==> config.mk <==
export PLATFORM = asap7
export DESIGN_NAME = decoder24_stream
export DESIGN_NICKNAME = d
export VERILOG_FILES = /design/src/rtl/decoder24_pkg.sv /design/src/rtl/dec_skid_buf.sv /design/src/rtl/decoder24_stream.sv
export SDC_FILE = /design/constraint.sdc
export NUM_CORES = 1
export LEC_CHECK = 0
export ABC_AREA = 1
export BUFFER_PORTS_ARGS = -buffer_cell BUFx4_ASAP7_75t_R
export CAP_MARGIN = 20
export CORE_ASPECT_RATIO = 0.8
export CORE_MARGIN = 1.5
export CORE_UTILIZATION = 58
export CORNER = TC
export CTS_BUF_LIST = BUFx16f_ASAP7_75t_R
export DETAILED_ROUTE_END_ITERATION = 10
export PLACE_DENSITY = 0.91
export SLEW_MARGIN = 20
export SYNTH_ARGS = -nofsm -noshare
export SYNTH_HDL_FRONTEND = slang
export SYNTH_SLANG_ARGS = --single-unit
==> constraint.sdc <==
# times in ps, capacitances in fF
create_clock -name clk -period 260 [get_ports clk]
set_clock_uncertainty 5 [all_clocks]
set_input_delay 52 -clock clk [delete_from_list [all_inputs] [get_ports clk]]
set_output_delay 52 -clock clk [all_outputs]
set_load 0.5 [all_outputs]
==> src/rtl/decoder24_pkg.sv <==
// decoder24_pkg: shared types, FSM states and the 2-to-4 decode function
package decoder24_pkg;
   typedef logic [1:0] code_t;
   typedef logic [3:0] onehot_t;
   typedef enum logic [1:0] {ST_EMPTY, ST_ONE, ST_FULL} st_t;
   localparam onehot_t ONEHOT_NONE = 4'b0000;
   function automatic onehot_t decode(code_t code, logic en);
      return en ? onehot_t'(4'b0001 << code) : ONEHOT_NONE;
   endfunction
endpackage

==> src/rtl/dec_skid_buf.sv <==
// dec_skid_buf: 2-entry valid/ready skid buffer with registered output and ready
import decoder24_pkg::*;
module dec_skid_buf #(
   parameter int W = 4
) (
   input  logic         clk,
   input  logic         rst_n,
   input  logic         in_valid,
   output logic         in_ready,
   input  logic [W-1:0] in_data,
   output logic         out_valid,
   input  logic         out_ready,
   output logic [W-1:0] out_data
);
   st_t          st;
   logic [W-1:0] skid;
   assign out_valid = st != ST_EMPTY;
   assign in_ready  = st != ST_FULL;
   // in_ready is 1 in EMPTY and ONE, so in_valid alone marks an accept there
   always_ff @(posedge clk or negedge rst_n)
      if (!rst_n) begin
         st       <= ST_EMPTY;
         out_data <= '0;
         skid     <= '0;
      end else
         case (st)
            ST_EMPTY: if (in_valid) begin
               out_data <= in_data;
               st       <= ST_ONE;
            end
            ST_ONE:
               if (in_valid && out_ready) out_data <= in_data;
               else if (in_valid) begin
                  skid <= in_data;
                  st   <= ST_FULL;
               end else if (out_ready) st <= ST_EMPTY;
            ST_FULL: if (out_ready) begin
               out_data <= skid;
               st       <= ST_ONE;
            end
            default: st <= ST_EMPTY;
         endcase
endmodule

==> src/rtl/decoder24_stream.sv <==
// decoder24_stream: streaming 2-to-4 one-hot decoder with skid output and saturating line counters
import decoder24_pkg::*;
module decoder24_stream #(
   parameter int CNT_W = 8
) (
   input  logic               clk,
   input  logic               rst_n,
   input  logic               in_valid,
   output logic               in_ready,
   input  logic [1:0]         in_code,
   input  logic               in_en,
   output logic               out_valid,
   input  logic               out_ready,
   output logic [3:0]         out_onehot,
   input  logic               clr_cnt,
   output logic [4*CNT_W-1:0] cnt_o
);
   onehot_t dec;
   logic    out_xfer;
   assign dec      = decode(in_code, in_en);
   assign out_xfer = out_valid && out_ready;
   dec_skid_buf #(.W(4)) u_buf (
      .clk      (clk),
      .rst_n    (rst_n),
      .in_valid (in_valid),
      .in_ready (in_ready),
      .in_data  (dec),
      .out_valid(out_valid),
      .out_ready(out_ready),
      .out_data (out_onehot)
   );
   for (genvar i = 0; i < 4; i++) begin : g_cnt
      logic [CNT_W-1:0] c;
      always_ff @(posedge clk or negedge rst_n)
         if (!rst_n) c <= '0;
         else if (clr_cnt) c <= '0;
         else if (out_xfer && out_onehot[i] && c != {CNT_W{1'b1}}) c <= c + 1'b1;
      assign cnt_o[i*CNT_W +: CNT_W] = c;
   end
endmodule

# Yosys cells after proc, flatten, opt, wreduce, memory -nomap -nowiden

Cells that the tools add are included.

Shifts and indexed selects: 1
Equality and inequality tests: 12
Reduce and logical (&&, ||, !) cells: 20
Bitwise gates (word level): 1
$add $sub $neg: 4
Muxes and demuxes: 19

Operators with widths:

| kind                                                                    | count |
|---|---|
| 8-bit two-way mux                                                       | 8 |
| 8-bit by 1-bit adder with 8-bit output, second input constant           | 4 |
| 8-bit inequality test, second input constant                            | 4 |
| 4-bit two-way mux                                                       | 4 |
| 4-bit case mux with 3 select lines                                      | 1 |
| 1-bit logical AND                                                       | 10 |
| 2-bit two-way mux                                                       | 5 |
| 2-bit nonzero test                                                      | 5 |
| 2-bit inequality test, second input constant                            | 4 |
| 4-bit AND reduction                                                     | 2 |
| 2-bit case mux with 3 select lines                                      | 1 |
| 1-bit by 2-bit left shift with 4-bit output, first input constant       | 1 |
| 3-bit inequality test, second input constant                            | 1 |
| 3-bit AND reduction                                                     | 1 |
| 3-bit nonzero test                                                      | 1 |
| 2-bit by 1-bit equality test with 1-bit output, second input constant   | 1 |
| 2-bit equality test, second input constant                              | 1 |
| 2-bit zero test                                                         | 1 |
| 2-bit by 1-bit inequality test with 1-bit output, second input constant | 1 |
| 1-bit NOT                                                               | 1 |

Register bits: 42
Input bits: 8

# Logic depth before layout (Yosys ltp)

Gate-level depths: netlist of run 1.

Depth in word-level cells: 6
Gate-level depth with buffers: 7
Depth with buffers taken out: 7

# Hierarchy

A second synthesis of run 1 with hierarchy kept.

Cells, all modules: 312
Area, all modules: 42.238 µm²

By module, submodules not included:

| module           | instances | cells an instance | area each (µm²) |
|---|---|---|---|
| decoder24_stream | 1         | 247               | 32.222 |
| dec_skid_buf     | 1         | 65                | 10.016 |

# Worst setup path before layout of run 1

OpenSTA, ideal clock, no wires.

Path type: reg-to-reg
From: reg g_cnt[3].c[0]
To: reg g_cnt[3].c[6]
Cell stages (with the launch flop): 7
Period minus slack after synthesis: 246.1 ps
Setup time: 22.7 ps
Path buffers: 1
Arrival: 218.4 ps
Slack: 13.9 ps
Path through: DFFASRHQNx1 NOR2x1 NAND2x2 OAI21x1 BUFx3 AND2x4 OAI21x1

Longest elaborated chain between the ends: 3
Elaborated cells between the ends (all ways): 6

RTL lines:

| item                                                                                   | RTL line               | source |
|---|---|---|
| start: declaration                                                                     | decoder24_stream.sv:33 | `logic [CNT_W-1:0] c;` |
| start signal: assignment                                                               | decoder24_stream.sv:37 | `else if (out_xfer && out_onehot[i] && c != {CNT_W{1'b1}}) c <= c + 1'b1;` |
| 8-bit by 1-bit adder with 8-bit output / 8-bit inequality test (equally long branches) | decoder24_stream.sv:37 |  |
| 8-bit two-way mux / 1-bit logical AND (equally long branches)                          | decoder24_stream.sv:37 |  |
| 8-bit two-way mux / 2-bit nonzero test (equally long branches)                         | n/a                    |  |

Several ways; a longest one is shown, not always the timed one. The select of a mux whose other input is x is not followed.
A chain may end at the register's enable or synchronous reset.

# Worst setup path after layout of run 1

From: reg u_buf.st[1]
To: out in_ready

Longest elaborated chain between the ends: 1

RTL lines:

| item                     | RTL line              | source |
|---|---|---|
| start: declaration       | dec_skid_buf.sv:15    | `st_t st;` |
| start signal: assignment | dec_skid_buf.sv:22    | `st <= ST_EMPTY;` |
| start signal: assignment | dec_skid_buf.sv:29    | `st <= ST_ONE;` |
| start signal: assignment | dec_skid_buf.sv:35    | `st <= ST_FULL;` |
| 2-bit inequality test    | dec_skid_buf.sv:18    | `assign in_ready = st != ST_FULL;` |
| end: declaration         | decoder24_stream.sv:9 | `output logic in_ready,` |

No other way between the ends.

==> metrics, run 1 <==
Worst Path Buf+Inv=3; Core ar.=roughly 70 um^2; power density cells=10700 nW/um^2; CP endpoint kind=output port; routed wire length per instance=1.57 um; YS warnings=1; Mapped Cells=324; internal cell power=370 uW; clock share of power=36.9%; Slew Viols, Final=0; TritonRoute pass-1 iters=2; final setup vio count=0; maximum VDD drop=about 4.7 mV; post-route setup TNS=0 ps; Routed WL=~770 um; Vias=approximately 3000; switching share of power=35.4%; Layout Utilization=77.2%; synth top area cells=DFFASRHQNx1 (37%), OAI21x1 (11%), NAND2x1 (9.0%), NOR2x1 (6.8%), INVx1 (6.1%); worst rel slew slack=64.8%; worst-margin pin slew=around 110 ps; Worst Hold Class=in -> async; Skew-Pair Late Insertion Delay=a little over 40 ps; CP Cell Sequence=BUFx3 -> INVx2 -> NAND2x1 -> BUFx4; Routed Antenna Nets=0; Net count, final=roughly 440; share of cells above drive strength 1=28.3%; CP arrival=190 ps; sequential area share after synthesis=37.3%; Setup WS pre-CTS=just under 6 ps; area leader, netlist=DFFASRHQNx1; GRT Overall Usage=7.18%; WS Path Type=reg -> out; post-synth top area share=37.3%; outcome=finished clean; final setup margin=12.8 ps; Worst-path clk slew=11 ps; grt ovf=0; max_cap viols=0; TritonCTS Buffers=5; leak pwr=45.3 nW; Placement Cell Area=51.6 um^2; asr flop ratio synth=100%; total power=574 uW; CP max-delay cell=DFFASRHQNx1; Post-Layout Inst Area=between 50 and 60 um^2; Initial Util=approximately three fifths; post-DP HPWL=~610 um; Max stage delay on crit path=about 60 ps; diode count=0; delay-heaviest family, CP=buffers and inverters; vias in the first global route=2820; Max FO, Critical Path=6; final critical-path share of the clock period=95.1%; area grow syn2layout=26.1%; Comb pwr share=35.1%; Post-synth top cells=INVx1 (60), NAND2x1 (44), DFFASRHQNx1 (42); I/O Pins=46; Syn Area/Cell=0.132 um^2; Tmin final=247 ps; Critical Path Start Type=flip-flop; Die Ht=roughly 11 um; R2R Setup Slk=19 ps; dominant synthesized flop cell=DFFASRHQNx1; CTS tree=done; root buffer cell=BUFx16f; Clock Tree Buf Depth=2; FF+latch area=15.9 um^2; Routability Congestion=0.530; unrepaired setup endpoints after global routing=no; count leader, synth=INVx1; first-pass GRT wire length=1.29 mm; largest net degree at the start of global routing=43; sequential share of power=28.0%; Yosys cell types=26; Die Wd=approximately 13 um; drt initial violations=48; CTS sink count=42; DRC Markers=0; Core Rows=27; area of the multi-input gates=~23 um^2; Port Buffer Count=45; die footprint=roughly 130 um^2; FILL cells=351; Cell Area, Synth=42.7 um^2; Fin. Hold Viols=0; sw power=203 uW; vias per cell=around 6; Achievable Freq=4.04 GHz; Post-CTS Hold Buffers=0; Worst EP required=203 ps; H-tree depth=2; FF+latch count, synth=42
## through the flow
| stage | hold slack [ps] | instances |
|---|---|---|
| CTS | 26.4 | 485 |
| global route | 27.4 | 489 |
| finish | 21.6 | 489 |
| global placement | 66.4 | 477 |
| floorplan | 25.8 | 365 |
| detailed placement | 66.7 | 477 |
## layer usage
layer / routed length, um / vias to the layer above / GRT usage [%]
M1: - / 1171 / -
M6: 0 / 0 / 0
M4: 67 / 30 / 2.29
M7: 0 / - / 0
M3: 380 / 141 / 14.4
M5: 21 / 0 / 1.78
M2: 299 / 1611 / 16.4
## cell usage in the layout, fill, tap and decap left out, types with 11 or more instances in the layout
cell type	instances
INVx1	61
BUFx4	45
NAND2x1	44
DFFASRHQNx1	42
TIEHIx1	42
OAI21x1	39
NOR2x1	33
BUFx3	26
AOI21x1	22
NAND3x1	11
## flip-flops by register name, indices dropped and copies added (netlist names)
name,count
g_cnt.c,32
u_buf.out_data,4
u_buf.st,2
u_buf.skid,4
## power groups by stage
stage | registers, mW | logic, mW | clock network, mW
after floorplan | 0.163 | 0.151 | 0
after global placement | 0.163 | 0.189 | 0
after detailed placement | 0.163 | 0.192 | 0
after CTS | 0.161 | 0.193 | 0.213
after global routing | 0.162 | 0.211 | 0.219
final | 0.160 | 0.201 | 0.212
## final cells by class
class / count / area share (%)
timing repair buffer: 73 / 13.3
clock inverter: 3 / 0.298
tie: 42 / 3.41
tap: 54 / 2.93
multi-input combinational: 206 / 42.1
inverter: 64 / 5.39
clock buffer: 5 / 2.98
sequential: 42 / 29.6
## logic make-up (layout without fill, tap and decap cells)
family	Yosys count	after routing	share of synthesized area, %
compound gates	80	80	21.6
xor+xnor	12	12	4.54
buf+inv	75	145	9.57
flops	42	42	37.3
other cells	1	42	0.102
simple gates	114	114	26.9
## worst reg2reg max path: cells and delay by family, from the launching register on
family	cells	stage delay (ps)
flops	1	59
compound gates	4	72
buf+inv	3	87
## path summary, 6_finish.rpt
| path | start | to | cells past startpoint |
|---|---|---|---|
| worst min-delay path | rst_n | g_cnt[2].c[1] | 1 |
| worst max-delay path | u_buf.st[1] | in_ready | 4 |
| max in group asynchronous | rst_n | g_cnt[3].c[7] | 1 |
| min in group clk | clr_cnt | g_cnt[0].c[1] | 3 |
| worst max register to register | u_buf.st[1] | g_cnt[2].c[0] | 7 |
| worst min register to register | u_buf.skid[2] | u_buf.skid[2] | 2 |
## what timing repair did
| action | CTS | global route |
|---|---|---|
| setup endpoints to repair | 0 | 4 |
| resized for setup | 0 | 2 |
| setup buffers | 0 | 4 |
Power figures use the tool's default switching activity.
==> run 2: changes to the inputs <==
Settings changed: SYNTH_HIERARCHICAL set to 1, SYNTH_MINIMUM_KEEP_SIZE set to 0.
==> run 2 against run 1 <==
  * Setup slack worse by 5.9 ps
  * Via count shrank 0.10%
  * Synthesized cell count fell by 3.7%
  * Critical endpoint is now g_cnt[0].c[0]
  * Largest power group is now combinational logic
==> metrics, run 2 <==
outcome=finished clean; total power=621 uW (+8.3%); Post-synth top cells=INVx1 (51), OAI21x1 (50), DFFASRHQNx1 (42); worst-margin pin slew=119 ps (+6.77 ps); Mapped Cells=312 (-3.7%); Cell Area, Synth=42.2 um^2 (-1.0%); post-DP HPWL=613 um (+0.11%); asr flop ratio synth=100% (unchanged); dominant synthesized flop cell=DFFASRHQNx1; Slew Viols, Final=0 (unchanged); Register-to-Register Path Depth=6 (-1); CP endpoint kind=flip-flop; Initial Util=61.0% (-0.28 points); Routability Congestion=0.530 (-0.15%); first-pass GRT wire length=1.33 mm (+2.8%); root buffer cell=BUFx16f; H-tree depth=2 (unchanged); CTS sink count=42 (unchanged); Clock Tree Buf Depth=2 (unchanged); sequential area share after synthesis=37.7% (+0.39 points); Hold WS=21.7 ps (+0.0251 ps); YS warnings=33 (+32); routed wire length per instance=1.62 um (+3.3%); I/O Pins=46 (unchanged); largest net degree at the start of global routing=43 (unchanged); drt initial violations=40 (-17%); largest registers=g_cnt.c: 32 flops, u_buf/out_data: 4 flops, u_buf/skid: 4 flops; final setup vio count=0 (unchanged); FILL cells=356 (+1.4%); synth top area cells=DFFASRHQNx1 (38%), OAI21x1 (14%), NAND2x1 (7.7%), NOR2x1 (7.7%), INVx1 (5.3%); share of cells above drive strength 1=28.9% (+0.63 points); leak pwr=44.5 nW (-1.9%); vias per cell=6.20 (+2.6%); Port Buffer Count=45 (unchanged); CP arrival=271 ps (+80 ps); Die Wd=12.5 um (-0.39%); count leader, synth=INVx1; die footprint=133 um^2 (-0.75%); area grow syn2layout=26.6%; DRC Markers=0 (unchanged); Reg2Reg Launch Point=g_cnt[0].c[1]; Vias=2950 (-0.10%); max FFs per register=32 (unchanged); Routed WL=772 um (+0.52%); vias in the first global route=2803 (-0.60%); FF+latch area=15.9 um^2 (unchanged); worst rel slew slack=62.7% (-2.1 points); Achievable Freq=3.95 GHz (-2.3%); Syn Area/Cell=0.135 um^2 (+2.8%); R2R Setup Slk=7 ps (-12 ps); area share of fa/ha/maj cells after synthesis=0% (unchanged); Post-CTS Hold Buffers=0 (unchanged); post-synth top area share=37.7% (+0.39 points); XOR/XNOR Fraction of Synth Area=2.28% (-2.3 points); largest family of logic cells by synthesized area=simple AND/OR/NAND/NOR gates; grt ovf=0 (unchanged); reg-to-reg endpoint=g_cnt[0].c[0]; M2 WL=290 um (-3.0%); FF+latch count, synth=42 (unchanged); Worst-path clk slew=13 ps (+2 ps); M4 Routed Length=68 um (+1.5%); cts repair resizes=0 (unchanged); TritonRoute pass-1 iters=3 (+1); leading cell types in the layout, fill and taps excluded=INVx1 (51), OAI21x1 (50), BUFx4 (45), DFFASRHQNx1 (42), TIEHIx1 (42); Cells after DPL=467 (-2.1%); TritonCTS Buffers=5 (unchanged); area of the multi-input gates=22.7 um^2 (+0.19%); maximum VDD drop=5.88 mV (+26%); routed wl M3=390 um (+2.6%); Core Rows=27 (unchanged); Worst EP required=277 ps (+74 ps); Tmin final=253 ps (+5.88 ps); final critical-path share of the clock period=97.4% (+2.3 points); area leader, netlist=DFFASRHQNx1; Die Ht=10.6 um (-0.37%); post-CTS setup buffers=2 (+2); Yosys cell types=25 (-3.8%); Routed Antenna Nets=0 (unchanged); Net count, final=429 (-2.9%); commonest non-fill, non-tap cell in the layout=INVx1; Max FO, Critical Path=5 (-1); Critical Path Start Type=flip-flop; max_cap viols=0 (unchanged); post-synthesis compound-gate area fraction=20.5% (-1.1 points); fin cells=476 (-2.7%); Core ar.=69.3 um^2 (-0.56%); diode count=0 (unchanged); CTS tree=done; Worst Hold Class=in -> async; Skew-Pair Late Insertion Delay=41 ps (about the same); Fin. Hold Viols=0 (unchanged); GRT Overall Usage=7.39% (+0.22 points); power density cells=11600 nW/um^2 (+9.0%); WS Path Type=reg -> reg; post-synthesis simple-gate area fraction=30.1% (+3.2 points); Largest Register=g_cnt.c; unrepaired setup endpoints after global routing=no
[run 2: layer usage]
| metal | up-vias | track usage, % | part of all wire (%) |
|---|---|---|---|
| M1 | 1148 | - | - |
| M2 | 1614 | 16.2 | 38 |
| M3 | 159 | 15.5 | 51 |
| M4 | 29 | 2.17 | 8.8 |
| M5 | 0 | 1.82 | 3.1 |
| M6 | 0 | 0 | 0 |
| M7 | - | 0 | 0 |
[run 2: kinds of logic after synthesis]
| kind of cell | count (synthesis) |
|---|---|
| flip-flops | 42 |
| buffers and inverters | 65 |
| XOR/XNOR | 6 |
| AO/OA/AOI/OAI | 75 |
| other | 2 |
| AND/OR/NAND/NOR | 122 |
[run 2: worst max path at each step]
stage / from / end / slack, ps
after floorplan: u_buf/st[0] / g_cnt[2].c[0] / -15
after global placement: u_buf/st[1] / g_cnt[0].c[5] / 12
after detailed placement: u_buf/st[1] / g_cnt[0].c[0] / 9
after CTS: g_cnt[0].c[1] / g_cnt[0].c[0] / 7
after global routing: g_cnt[0].c[1] / g_cnt[0].c[0] / 2
final: g_cnt[0].c[1] / g_cnt[0].c[0] / 7
[run 2: cell type report]
class                   count  area share (%)
multi-input cells         203            42.4
flip-flops and latches     42            29.8
repair buffers             71            13.2
inverters                  56            4.96
tie cells                  42            3.44
clock buffers               5            3.00
well taps                  54            2.94
clock inverters             3           0.300
[run 2: worst max-delay path: stages, from the launching register on]
cell	delay (ps)
DFFASRHQNx1	75
NOR2x2	26
NAND2x1	24
OAI21x1	33
BUFx3	30
XOR2x2	29
NOR2x1	11
[run 2: per-stage QoR]
step                setup WS (ps)  cell area [um^2]  setup TNS [ps]  util, %
floorplan                   -14.8              44.4            -112        -
global placement             12.5              51.6               0     74.5
detailed placement           8.81              51.6               0     74.5
CTS                          7.40              53.5               0     77.2
global route                 1.51              53.5               0     77.2
finish                       6.88              53.5               0     77.2
[run 2: where the power goes]
group	internal, mW	switching, mW	total, mW	leakage (nW)
Combinational	0.0949	0.143	0.238	35.7
Sequential	0.153	0.0189	0.172	6.04
Clock	0.135	0.0763	0.212	2.69
Total	0.383	0.238	0.621	44.5
==> run 3: changes to the inputs <==
Settings changed: BUFFER_PORTS_ARGS -buffer_cell BUFx4_ASAP7_75t_R to -buffer_cell BUFx2_ASAP7_75t_R, CAP_MARGIN 20 to 5.
==> run 3 against run 2 <==
  * Via count up 0.51%
  * Cell area fell by 2.5%
  * Wire length is 1.6% higher
  * Combinational power about the same
  * Die area did not move
  * Critical path type unchanged
  * Largest cell class unchanged
==> metrics, run 3 (synthesis results as in run 2) <==
max_cap viols=0 (unchanged); Achievable Freq=3.88 GHz (-1.7%); Post-Layout Inst Area=52.2 um^2 (-2.5%); die footprint=133 um^2 (unchanged); FF+latch area=15.9 um^2 (unchanged); Worst EP required=277 ps (about the same); area grow syn2layout=23.5%; Core Rows=27 (unchanged); max FFs per register=32 (unchanged); Core ar.=69.3 um^2 (unchanged); post-route setup TNS=0 ps (unchanged); Worst-path clk slew=10 ps (-3 ps); share of cells above drive strength 1=28.5% (-0.41 points); WS Path Type=reg -> reg; drt initial violations=58 (+45%); DRC Markers=0 (unchanged); grt ovf=0 (unchanged); vias in the first global route=2806 (+0.11%); Comb pwr share=38.4% (about the same); Initial Util=61.0% (unchanged); H-tree depth=2 (unchanged); leading cell types in the layout, fill and taps excluded=INVx1 (52), OAI21x1 (50), BUFx2 (45), DFFASRHQNx1 (42), TIEHIx1 (42); CTS tree=done; Cells after DPL=465 (-0.43%); CP endpoint kind=flip-flop; unrepaired setup endpoints after global routing=yes; largest registers=g_cnt.c: 32 flops, u_buf/out_data: 4 flops, u_buf/skid: 4 flops; vias per cell=6.24 (+0.72%); clock share of power=33.5% (-0.6 points); Tmin final=258 ps (+4.51 ps); commonest non-fill, non-tap cell in the layout=INVx1; Vias=2965 (+0.51%); I/O Pins=46 (unchanged); Die Ht=10.6 um (unchanged); Port Buffer Count=45 (unchanged); largest net degree at the start of global routing=43 (unchanged); sequential share of power=28.1% (+0.4 points); GRT Overall Usage=7.40% (+0.0076 points); Placement Cell Area=50.1 um^2 (-3.0%); Max FO, Critical Path=6 (+1); FILL cells=325 (-8.7%); area of the multi-input gates=22.7 um^2 (unchanged); Routability Congestion=0.535 (+0.93%); leak pwr=40.5 nW (-8.9%); Routed WL=784 um (+1.6%); Fin. Hold Viols=0 (unchanged); CTS sink count=42 (unchanged); worst rel slew slack=39.0% (-24 points); routed wire length per instance=1.65 um (+1.8%); final critical-path share of the clock period=99.1% (+1.7 points); TritonRoute pass-1 iters=2 (-1); Skew-Pair Late Insertion Delay=40 ps (about the same); post-DP HPWL=641 um (+4.5%); power density cells=11700 nW/um^2 (+0.86%); root buffer cell=BUFx16f; CP arrival=274 ps (+4 ps); fin cells=475 (-0.21%); Slew Viols, Final=0 (unchanged); Register-to-Register Path Depth=7 (+1); sw power=234 uW (-1.6%); Die Wd=12.5 um (unchanged); final setup vio count=0 (unchanged); first-pass GRT wire length=1.33 mm (+0.23%); Worst Hold Class=in -> async; worst-margin pin slew=195 ps (+75.6 ps); Routed Antenna Nets=0 (unchanged); TritonCTS Buffers=5 (unchanged); outcome=finished clean; switching share of power=38.4% (about the same); Clock Tree Buf Depth=2 (unchanged); Critical Path Start Type=flip-flop; Net count, final=429 (unchanged); diode count=0 (unchanged); internal cell power=377 uW (-1.7%); maximum VDD drop=4.68 mV (-20%); Largest Register=g_cnt.c
run 3: cell types whose count changed in the layout (fill, tap and decap cells not counted), sizes merged:
| cell | before | now |
|---|---|---|
| INV | 59 | 58 |
run 3: per-stage QoR:
step                      utilization (%)  total power, mW  worst slack, ps  hold slack, ps
after floorplan                         -            0.348            -14.8            25.8
after global placement               72.3            0.394             14.5            54.9
after detailed placement             72.3            0.398             9.68            57.2
after CTS                            75.1            0.608            -1.28            42.5
after global routing                 75.3            0.629            -7.09            39.1
final                                75.3            0.611             2.38            34.1
run 3: repair_timing:
| action | 4_1_cts | 5_1_grt |
|---|---|---|
| gates resized for setup | 3 | 0 |
| hold buffers | 0 | 0 |
| setup buffers | 2 | 1 |
| setup endpoints to repair | 1 | 8 |
| pin swaps | 0 | 1 |
| endpoints found under the hold margin | 0 | 0 |
run 3: worst paths after layout:
check | slack [ps] | to | from
max | 2 | g_cnt[0].c[5] | u_buf/st[1]
min | 34 | u_buf/skid[0] | rst_n
max reg2reg | 2 | g_cnt[0].c[5] | u_buf/st[1]
min reg2reg | 57 | u_buf/skid[1] | u_buf/skid[1]
max in group asynchronous | 167 | g_cnt[3].c[2] | rst_n
min in group clk | 52 | g_cnt[3].c[1] | clr_cnt
run 3: per-layer routing:
metal / vias to the layer above / wire length (um) / track usage [%]
M1: 1147 / - / -
M2: 1624 / 289 / 16.4
M3: 159 / 399 / 15.4
M4: 35 / 67 / 2.06
M5: 0 / 29 / 1.94
M6: 0 / 0 / 0
M7: - / 0 / 0
run 3: cell type report:
type,count,area share [%]
tap,54,3.02
timing repair buffer,71,11.1
clock buffer,5,3.08
clock inverter,2,0.168
inverter,56,5.09
sequential,42,30.5
multi-input combinational,203,43.5
tie,42,3.52
run 3: worst max-delay path, cell delays in order, from the launching register on:
cell and delay, ps:
DFFASRHQNx1 64, BUFx3 27, NAND2x2 19, AND3x1 33, OAI21x1 26, BUFx3 30, OR2x2 24, AOI21x1 11
run 3: power by group through the flow:
stage	sequential (mW)	combinational, mW	clock (mW)
finish	0.171	0.235	0.205
floorplan	0.176	0.172	0
global placement	0.173	0.221	0
detailed placement	0.174	0.224	0
CTS	0.171	0.231	0.206
global route	0.173	0.245	0.212
